--- config.mk ---
export PLATFORM = ihp-sg13g2
export DESIGN_NAME = muxpga_cfg_loader_flat
export DESIGN_NICKNAME = d
export VERILOG_FILES = /design/src/rtl/muxpga_cfg_loader_if.sv /design/src/rtl/muxpga_cfg_loader.sv /design/src/flat_wrapper.sv
export SDC_FILE = /design/constraint.sdc
export NUM_CORES = 1
export LEC_CHECK = 0
export ABC_AREA = 0
export BUFFER_PORTS_ARGS = -buffer_cell sg13g2_buf_2
export CORE_MARGIN = 35
export CORE_UTILIZATION = 45
export CTS_CLUSTER_SIZE = 4
export DETAILED_ROUTE_END_ITERATION = 8
export PLACE_DENSITY = 0.75
export SLEW_MARGIN = 20
export SYNTH_ARGS = -nofsm -noshare
export SYNTH_HDL_FRONTEND = slang
export SYNTH_SLANG_ARGS = --single-unit
--- constraint.sdc ---
create_clock -name clk -period 1.5 [get_ports clk]
set_input_delay 0.3 -clock clk [delete_from_list [all_inputs] [get_ports clk]]
set_output_delay 0.3 -clock clk [all_outputs]
set_load 0.03 [all_outputs]
--- src/rtl/muxpga_cfg_loader_if.sv ---
// Configuration word stream for the mux-cell array loader.
// The master drives the words; the loader answers with a registered ready.
interface muxpga_cfg_loader_if #(
  parameter int CFG_W = 5
);
  logic [CFG_W-1:0] cfg_data;
  logic             cfg_valid;
  logic             cfg_ready;

  modport master (output cfg_data, output cfg_valid, input cfg_ready);
  modport slave  (input cfg_data, input cfg_valid, output cfg_ready);
endinterface

--- src/rtl/muxpga_cfg_loader.sv ---
// Loads one config word per cell plus an XOR checksum into a shadow store and
// commits the shadow to the active store atomically when the checksum matches.
//
// state | meaning
// IDLE  | after reset, waiting for start
// LOAD  | accepting cell words into the shadow store
// CHECK | accepting the checksum word
// RUN   | active config committed, array running
// ERR   | last load failed its checksum
module muxpga_cfg_loader #(
  parameter  int ROWS  = 8,
  parameter  int COLS  = 8,
  parameter  int CFG_W = 5,
  localparam int N     = ROWS * COLS,
  localparam int AW    = $clog2(N)
) (
  input  logic                 clk,
  input  logic                 reset,
  input  logic                 start,
  muxpga_cfg_loader_if.slave   cfg,
  output logic [N*CFG_W-1:0]   cell_cfg,
  output logic                 array_run,
  output logic                 cfg_err,
  output logic                 busy,
  output logic [AW-1:0]        load_addr
);

  typedef enum logic [2:0] {
    S_IDLE  = 3'd0,
    S_LOAD  = 3'd1,
    S_CHECK = 3'd2,
    S_RUN   = 3'd3,
    S_ERR   = 3'd4
  } state_t;

  state_t               state, state_nx;
  logic [N*CFG_W-1:0]   shadow_q;
  logic [N*CFG_W-1:0]   active_q;
  logic [CFG_W-1:0]     chk_q;
  logic [AW-1:0]        addr_q;
  logic                 run_q;
  logic                 err_q;
  logic                 xfer;
  logic                 last_word;
  logic                 chk_ok;

  // ready decodes only the state register, so xfer has no path from valid to ready
  assign xfer      = cfg.cfg_valid && cfg.cfg_ready;
  assign last_word = (addr_q == AW'(N - 1));
  assign chk_ok    = (cfg.cfg_data == chk_q);

  always_ff @(posedge clk) begin
    if (reset) state <= S_IDLE;
    else       state <= state_nx;
  end

  always_comb begin
    state_nx = state;
    if (start) begin
      state_nx = S_LOAD;
    end else begin
      case (state)
        S_LOAD:  if (xfer && last_word) state_nx = S_CHECK;
        S_CHECK: if (xfer) state_nx = chk_ok ? S_RUN : S_ERR;
        default: state_nx = state;
      endcase
    end
  end

  always_comb begin
    cfg.cfg_ready = (state == S_LOAD) || (state == S_CHECK);
    busy          = (state == S_LOAD) || (state == S_CHECK);
    array_run     = run_q;
    cfg_err       = err_q;
    cell_cfg      = active_q;
    load_addr     = addr_q;
  end

  // start wins over a same-cycle transfer; run_q keeps the old config live during reloads
  always_ff @(posedge clk) begin
    if (reset) begin
      shadow_q <= '0;
      active_q <= '0;
      chk_q    <= '0;
      addr_q   <= '0;
      run_q    <= 1'b0;
      err_q    <= 1'b0;
    end else if (start) begin
      chk_q  <= '0;
      addr_q <= '0;
      err_q  <= 1'b0;
    end else if (xfer) begin
      if (state == S_LOAD) begin
        shadow_q[addr_q*CFG_W +: CFG_W] <= cfg.cfg_data;
        chk_q  <= chk_q ^ cfg.cfg_data;
        addr_q <= last_word ? '0 : addr_q + AW'(1);
      end else if (state == S_CHECK) begin
        if (chk_ok) begin
          active_q <= shadow_q;
          run_q    <= 1'b1;
        end else begin
          run_q <= 1'b0;
          err_q <= 1'b1;
        end
      end
    end
  end

endmodule

--- src/flat_wrapper.sv ---
// flat-port wrapper written by rule: the top's interface ports become plain ports
module muxpga_cfg_loader_flat 
#(
  parameter  int ROWS  = 8,
  parameter  int COLS  = 8,
  parameter  int CFG_W = 5,
  localparam int N     = ROWS * COLS,
  localparam int AW    = $clog2(N)
)
  (clk, reset, start, cell_cfg, array_run, cfg_err, busy, load_addr, cfg_cfg_data, cfg_cfg_valid, cfg_cfg_ready);
  muxpga_cfg_loader_if #(.CFG_W(CFG_W)) cfg_i ();
  input  logic clk;
  input  logic reset;
  input  logic start;
  output logic [N*CFG_W-1:0] cell_cfg;
  output logic array_run;
  output logic cfg_err;
  output logic busy;
  output logic [AW-1:0] load_addr;
  input wire logic [$bits(cfg_i.cfg_data)-1:0] cfg_cfg_data;
  input wire logic [$bits(cfg_i.cfg_valid)-1:0] cfg_cfg_valid;
  output wire logic [$bits(cfg_i.cfg_ready)-1:0] cfg_cfg_ready;
  assign cfg_i.cfg_data = cfg_cfg_data;
  assign cfg_i.cfg_valid = cfg_cfg_valid;
  assign cfg_cfg_ready = cfg_i.cfg_ready;
  muxpga_cfg_loader #(.ROWS(ROWS), .COLS(COLS), .CFG_W(CFG_W)) u_core (.clk(clk), .reset(reset), .start(start), .cfg(cfg_i), .cell_cfg(cell_cfg), .array_run(array_run), .cfg_err(cfg_err), .busy(busy), .load_addr(load_addr));
endmodule
# After elaboration in Yosys (flattened, before gate mapping)
# Cells that the tools add are included.
# word_totals
n_memories	0
ram_bits	0
ff_bits	656
wordCells	46
mem_bits_ro	0
output_inout_bits	330
latchBits	0
# op_classes
n_shift	2
reduce_logical	13
n_eq_ne	8
div	0
n_addsub	2
n_lt_le_gt_ge	0
mux	8
mul	1
n_bitwise	4
# op_table
op	n
$bwmux W320	1
$shift A5 B34 Y320 const A	1
$shiftx A5 B34 Y320	1
$neg A9 Y34	1
$mul A6 B3 Y9 const B	1
$mux W3	3
$reduce_and A3 Y1	3
$reduce_and A4 Y1	2
$add A6 B1 Y6 const B	1
$eq A6 B6 Y1 const B	1
$mux W6	1
$ne A3 B2 Y1 const B	2
$pmux W3 S2	1
$eq A5 B5 Y1	1
$reduce_and A5 Y1	1
$xor A5 B5 Y5	1
$ne A2 B1 Y1 const B	2
$eq A3 B1 Y1 const B	1
$eq A3 B2 Y1 const B	1
$not A1 Y1	3
$reduce_bool A3 Y1	1
$logic_and A1 B1 Y1	2
$mux W1	2
$reduce_and A2 Y1	1
other kinds (3)	3

# Longest topological paths before layout
# Gate-level depths: netlist of the first run.
# depth
word_depth	7
ltp_mapped	9

# Least setup slack after synthesis of the first run
# No wires, ideal clock.
# synth_path
path_type	input port to flip-flop
startpoint	in cfg_cfg_data[1]
endpoint	reg u_core.active_q[209] (netlist: u_core.cell_cfg[209])
required_time_ns	1.378
setup_slack_ns	0.146
path_buffers	5
path_stages	9
arrival_ns	1.232
setup_time_ns	0.122
cell_sequence	buf_8 -> xnor2_1 -> nand3_1 -> nor4_2 -> buf_8 -> buf_16 -> buf_16 -> buf_16 -> mux2_1
# synth_between
elab_chain_len	2
# synth_rtl
element	line	source
from (decl)	flat_wrapper.sv:20	input wire logic [$bits(cfg_i.cfg_data)-1:0] cfg_cfg_data;
$eq A5 B5 Y1	muxpga_cfg_loader.sv:50	assign chk_ok = (cfg.cfg_data == chk_q);
$reduce_and A5 Y1 (no source line)	-	
to (signal assigned)	muxpga_cfg_loader.sv:99	active_q <= shadow_q;
to (decl)	muxpga_cfg_loader.sv:38	logic [N*CFG_W-1:0] active_q;
# Every way passes these cells.
# A chain may end at the register's enable or synchronous reset.

# Worst setup path after layout of the first run
# layout_path
startpoint	reg u_core.state[0]
endpoint	reg u_core.shadow_q[102]
# layout_between
elab_chain_len	4
# layout_rtl
element	line	source
from (decl)	muxpga_cfg_loader.sv:36	state_t state, state_nx;
from (signal assigned)	muxpga_cfg_loader.sv:54	else state <= state_nx;
$eq A3 B1 Y1 / $eq A3 B2 Y1 (equally long branches)	muxpga_cfg_loader.sv:71, muxpga_cfg_loader.sv:93	
$logic_or A1 B1 Y1	muxpga_cfg_loader.sv:71	cfg.cfg_ready = (state == S_LOAD) || (state == S_CHECK);
$logic_and A1 B1 Y1	muxpga_cfg_loader.sv:48	assign xfer = cfg.cfg_valid && cfg.cfg_ready;
$reduce_and A3 Y1 (no source line) (*)	-	
to (signal, indexed assignment)	muxpga_cfg_loader.sv:94	shadow_q[addr_q*CFG_W +: CFG_W] <= cfg.cfg_data;
to (decl)	muxpga_cfg_loader.sv:37	logic [N*CFG_W-1:0] shadow_q;
# Every way passes the cells marked *; elsewhere a longest branch is shown, timed or not.

==> results of run 1 <==
through the flow:
step / hold slack, ns / total power [mW] / cell area, sq um
3_5_place_dp: 0.2929 / 24.63 / 66600
3_3_place_gp: 0.2842 / 24.62 / 66580
6_report: 0.2361 / 52.86 / 76860
4_1_cts: 0.1623 / 52.96 / 76520
5_1_grt: 0.1904 / 53.91 / 76860
2_1_floorplan: 0.2757 / 24.41 / 62450
worst reg2reg max path: stages, from the launching register on:
cell,delay (ns)
dfrbpq_1,0.24
nor2b_1,0.16
buf_2,0.14
buf_1,0.13
and3_2,0.22
buf_8,0.11
buf_8,0.08
nand3_1,0.13
a21oi_1,0.14
flip-flops by register name (all words and copies together) (netlist names):
| name | flops |
|---|---|
| u_core.cell_cfg | 320 |
| u_core.load_addr | 6 |
| u_core.shadow_q | 320 |
| u_core.chk_q | 5 |
| u_core.array_run | 1 |
| u_core.cfg_err | 1 |
| u_core.state | 3 |
power by group:
group / internal, mW / switching, mW
clock network: 21.0 / 7.37
registers: 23.7 / 0.00490
logic: 0.187 / 0.592
placed cells by master, fill, tap and decap left out, drive strengths merged:
cell / count
nor2b: 662
nor3: 20
or4: 8
mux2: 399
a21o: 14
dfrbpq: 656
and3: 5
nor2: 44
and4: 3
nor4: 15
xnor2: 14
inv: 18
nand4: 34
nand3b: 11
o21ai: 329
buf: 1084
nand2b: 18
xor2: 3
nand3: 109
a21oi: 130
or3: 13
or2: 16
nand2: 48
tiehi: 656
and2: 6
layer usage:
layer | global-route usage, % | share of wire, % | vias to the layer above | wire [um]
Metal4 | 0.1308 | 2.0 | 0 | 2712
Metal2 | 22.44 | 53 | 10605 | 71390
Metal3 | 15.08 | 45 | 409 | 59580
Metal1 | - | - | 12531 | -
Metal5 | 0 | 0 | - | 0
layout make-up:
| cell class | instances | area, sq um |
|---|---|---|
| Timing Repair Buffer | 867 | 8671 |
| Fill cell | 5988 | 48850 |
| Multi-Input combinational cell | 1901 | 21340 |
| Inverter | 18 | 99.79 |
| Clock buffer | 217 | 9843 |
| Sequential cell | 656 | 32140 |
| Tie cell | 656 | 4761 |
timing repair:
item / in CTS / in global routing
cloned: 0 / 0
hold buffers: 0 / 0
setup buffers: 3 / 17
gates resized for setup: 10 / 36
endpoints found under the setup margin: 60 / 189
pin swaps: 4 / 16
final timing paths:
path / start / end / slack (ns) / cells past startpoint
setup / recovery: u_core.state[0]$_SDFFE_PP0P_ / u_core.shadow_q[102]$_SDFFE_PP0P_ / 0.01 / 8
setup reg to reg: u_core.state[0]$_SDFFE_PP0P_ / u_core.shadow_q[102]$_SDFFE_PP0P_ / 0.01 / 8
hold reg to reg: u_core.shadow_q[52]$_SDFFE_PP0P_ / u_core.shadow_q[52]$_SDFFE_PP0P_ / 0.30 / 2
hold / removal: cfg_cfg_valid / u_core.state[0]$_SDFFE_PP0P_ / 0.24 / 4
cells by family after synthesis:
kind of cell	Yosys count	share of synthesized area, %
AOI/OAI and AO/OA	473	7.611
and+or+nand+nor	1012	16.31
xor gates and xnor gates	17	0.4277
DFF	656	55.70
other	1	0.01258
muxes	399	12.55
buffers and inverters	356	7.384
==> impl_metrics.ini, run 1 <==
[grt]
grt_pass1_wl_um = 193600
grt_pass1_vias = 24582
grt_max_degree = 17
antenna_found_initial = 0
grt_overflow = 0
track_usage_pct = 9.245

[drt]
ant_nets = 0
viasPerCell = 5.457
dr.pass1.iters = 5
drt_wl_total_um = 133700
initialDrtViolationCount = 1149
wire_per_inst_um = 30.98
vias = 23545
drc = 0

[worst_setup_path]
cp_max_fo = 8
critical_path_arrival_ns = 1.75
crit_path_top_delay_cell = dfrbpq_1
crit_family = simple AND/OR/NAND/NOR gates
crit_path_end_kind = register
cp_slowest_stage_delay_ns = 0.24
required_ns = 1.76
critPathKind = reg -> reg
start_kind = register
worstPathCellList = nor2b_1 -> buf_2 -> buf_1 -> and3_2 -> buf_8 -> buf_8 -> nand3_1 -> a21oi_1
path_buf_inv = 4
timing.critical_path.mode_cell = buf_8

[logic_synthesis]
synthTopCellsByArea = dfrbpq_1 56%, mux2_1 13%, nor2b_1 10%, o21ai_1 5.2%, buf_8 2.0%
synth_common_cells = 659 x nor2b_1, 656 x dfrbpq_1, 399 x mux2_1, 329 x o21ai_1, 121 x a21oi_1
ys.flop_type = dfrbpq_1
synth.distinct_cells = 37
ys_ff_latch = 656
yosysTopAreaCellShare_pct = 55.70
yosysSeqAreaShare_pct = 55.70
postSynthAreaPerCell_sq_um = 19.80
synth.largest_area_cell = dfrbpq_1
yosysMostFrequentCell = nor2b_1
ys_warn_count = 1
netlist_instances = 2914
syn-cell-area_sq_um = 57690

[finish]
fin_nets = 4322
stdcell_count = 4315
antenna_cells = 0
area_delta_synth_final_pct = 33.23
drive_gt1_share_pct = 18.86
final_core_util_pct = 61.14

[cts]
clkTransAtPathRegs_ns = 0.02
cts.sinks = 656
cts_tree = done
cts_made_buffers = 213
clockRootBuffer = buf_16
h-tree-depth = 5
clock_latency_ns = 0.41
cts_buffer_depth = 4

[timing]
slew_violations = 0
max_slew_margin_pct = 82.23
fin_crit_sh_pct = 99.08
tns_ns = 0
fmax_ghz = 0.6729
finalSetupViolations = 0
worstMarginPinSlew_ns = 0.4455
fin_skew_ns = 0.01495
drv_fanout = 1
hold_viol = 0
min_period_ns = 1.486
worst_slack_ns = 0.01384

[place]
numPlacedInstances = 4078
place_congestion = 0.5366
portBuffers = 338
hpwl_um = 103200
pre_cts_slack_ns = -0.2909

[power_and_ir_drop]
p_leak_nw = 3710
power.density_nw_per_um2 = 687.7
ir_drop_v = 0.009029

[die]
placementRows = 93
dieArea_sq_um = 183200
dieHeight_um = 428.1
taps = 0
core_area_sq_um = 125700
die_x_um = 428.1
ioPinCount = 339
start_util_pct = 45.89

[status]
violations = max-fanout violations
status = finished with violations

[run]
cap_violations = 0

[hold_path]
hold_class = in -> reg
Power figures use the tool's default switching activity.
==> inputs of run 2 (changes only) <==
- PLACE_DENSITY: 0.75 -> 0.65
==> impl_metrics.ini, run 2 (same netlist as run 1, synthesis figures left out) <==
[timing]
fmax_ghz = 0.7023
fin_skew_ns = 0.01097
hold_viol = 0
worstMarginPinSlew_ns = 0.3417
slew_violations = 0
drv_fanout = 1
finalSetupViolations = 0
whs_ns = 0.2253
grt_setup_unrepaired = true
max_slew_margin_pct = 86.37
min_period_ns = 1.424
fin_crit_sh_pct = 94.93

[drt]
wire_per_inst_um = 30.20
vias = 23214
viasPerCell = 5.374
dr.pass1.iters = 4
drt_wl_total_um = 130500
initialDrtViolationCount = 1156
ant_nets = 0
drc = 0

[grt]
antenna_found_initial = 0
grt_pass1_wl_um = 190000
track_usage_pct = 9.060
grt_max_degree = 17
grt_overflow = 0
grt_pass1_vias = 24812

[power_and_ir_drop]
ir_drop_v = 0.006968
p_int_mw = 44.94
p_comb_share_pct = 1.6
power.switching_mw = 8.024
power.density_nw_per_um2 = 683.6
p_clk_share_pct = 53.6
pwr-share-seq_pct = 44.8
p_leak_nw = 3650
switching_share_pct = 15.15

[die]
start_util_pct = 45.89
die_x_um = 428.1
core_area_sq_um = 125700
taps = 0
ioPinCount = 339
dieArea_sq_um = 183200
dieHeight_um = 428.1
placementRows = 93

[worst_setup_path]
crit_path_top_delay_cell = dfrbpq_1
r2r_cells = 8
crit_path_end_kind = register
cp_max_fo = 8
timing.critical_path.mode_cell = buf_8
timing.rr.end = u_core.cell_cfg[197]$_SDFFE_PP0P_
critPathKind = reg -> reg
start_kind = register
required_ns = 1.78
r2r_start = u_core.chk_q[0]$_SDFFE_PP0P_
worstPathCellList = xor2_1 -> or2_1 -> nor4_2 -> buf_2 -> buf_8 -> buf_4 -> buf_8 -> mux2_1
critical_path_arrival_ns = 1.71
reg2reg_slack_ns = 0.08
startpoint = u_core.chk_q[0]$_SDFFE_PP0P_
path_buf_inv = 4
crit_family = buffers and inverters
cp_slowest_stage_delay_ns = 0.21

[finish]
antenna_cells = 0
drive_gt1_share_pct = 20.05
area_delta_synth_final_pct = 34.31
stdcell_count = 4320
ff_latch_area_sq_um = 32150
mostFrequentLayoutCells = 657 x nor2b_1, 656 x tiehi, 651 x dfrbpq_1, 445 x buf_2, 399 x mux2_1
final_common_cell = nor2b_1
multi_input_area_sq_um = 21360
final_core_util_pct = 61.64
fill_cells = 6195
fin_nets = 4327

[hold_path]
worstHoldStart = start
holdPathStages = 3
hold_class = in -> reg
hold_end = u_core.array_run$_SDFFE_PP0P_

[cts]
cts_made_buffers = 213
clockRootBuffer = buf_16
cts_tree = done
h-tree-depth = 5
clkTransAtPathRegs_ns = 0.02
cts_buffer_depth = 4
clock_latency_ns = 0.41
cts.sinks = 656

[place]
hpwl_um = 100800
numPlacedInstances = 4093
portBuffers = 338
place_congestion = 0.5210

[status]
status = finished with violations
violations = max-fanout violations

[run]
cap_violations = 0
==> run 2: cell types whose count changed in the layout (fill, tap and decap cells not counted), sizes merged <==
cell,previous run,this run
buf,1084,1089
==> run 2: timing repair <==
| action | 4_1_cts | 5_1_grt |
|---|---|---|
| setup buffers | 3 | 7 |
| gates resized for setup | 4 | 26 |
| setup endpoints to repair | 37 | 264 |
| gates cloned | 0 | 0 |
| pin swaps | 3 | 11 |
| hold buffers | 0 | 0 |
==> run 2: power by group through the flow <==
stage | Sequential, mW | Clock, mW | Combinational [mW]
floorplan | 23.9 | 0 | 0.506
detailed placement | 23.9 | 0 | 0.800
global placement | 23.9 | 0 | 0.796
finish | 23.8 | 28.4 | 0.847
CTS | 23.7 | 28.5 | 0.805
global route | 23.7 | 29.4 | 0.946
==> run 2: routing by layer <==
metal   routed length [um]  global-route usage [%]  vias up  part of all wire [%]
Metal1                   -                       -    12521                     -
Metal2               69370                   21.58    10417                    53
Metal3               59450                   15.18      271                    46
Metal4                1478                       0        5                   1.1
Metal5                 170                 0.04057        -                  0.13
==> run 2: worst reg2reg max path, stage by stage, from the launching register on <==
cell      delay (ns)
dfrbpq_1        0.21
xor2_1          0.13
or2_1           0.14
nor4_2          0.17
buf_2           0.17
buf_8           0.12
buf_4           0.13
buf_8           0.09
mux2_1          0.15
==> run 2: how the worst max path moves through the flow <==
stage / cells past startpoint / slack (ns) / end
after floorplan: 9 / 0.15 / u_core.cell_cfg[209]$_SDFFE_PP0P_
after global placement: 8 / -0.17 / u_core.cell_cfg[34]$_SDFFE_PP0P_
after detailed placement: 8 / -0.18 / u_core.cell_cfg[32]$_SDFFE_PP0P_
after CTS: 8 / 0.004 / u_core.cell_cfg[197]$_SDFFE_PP0P_
after global routing: 4 / -0.02 / cfg_cfg_ready
final: 8 / 0.08 / u_core.cell_cfg[197]$_SDFFE_PP0P_
==> run 2: final cells by class <==
type                            count  share of cell area (%)
Clock buffer                      217                   12.70
Inverter                           18                  0.1288
Multi-Input combinational cell   1901                   27.57
Sequential cell                   656                   41.49
Tie cell                          656                   6.144
Timing Repair Buffer              872                   11.97
==> run 2: stage by stage <==
step / TNS [ns] / total power, mW / worst slack (ns) / cell area (sq um)
floorplan: 0 / 24.41 / 0.1462 / 62450
finish: 0 / 52.97 / 0.07608 / 77480
CTS: 0 / 53.06 / 0.003764 / 77310
global route: -0.03775 / 54.05 / -0.01995 / 77480
global placement: -27.31 / 24.70 / -0.1746 / 67400
detailed placement: -38.38 / 24.71 / -0.1835 / 67420
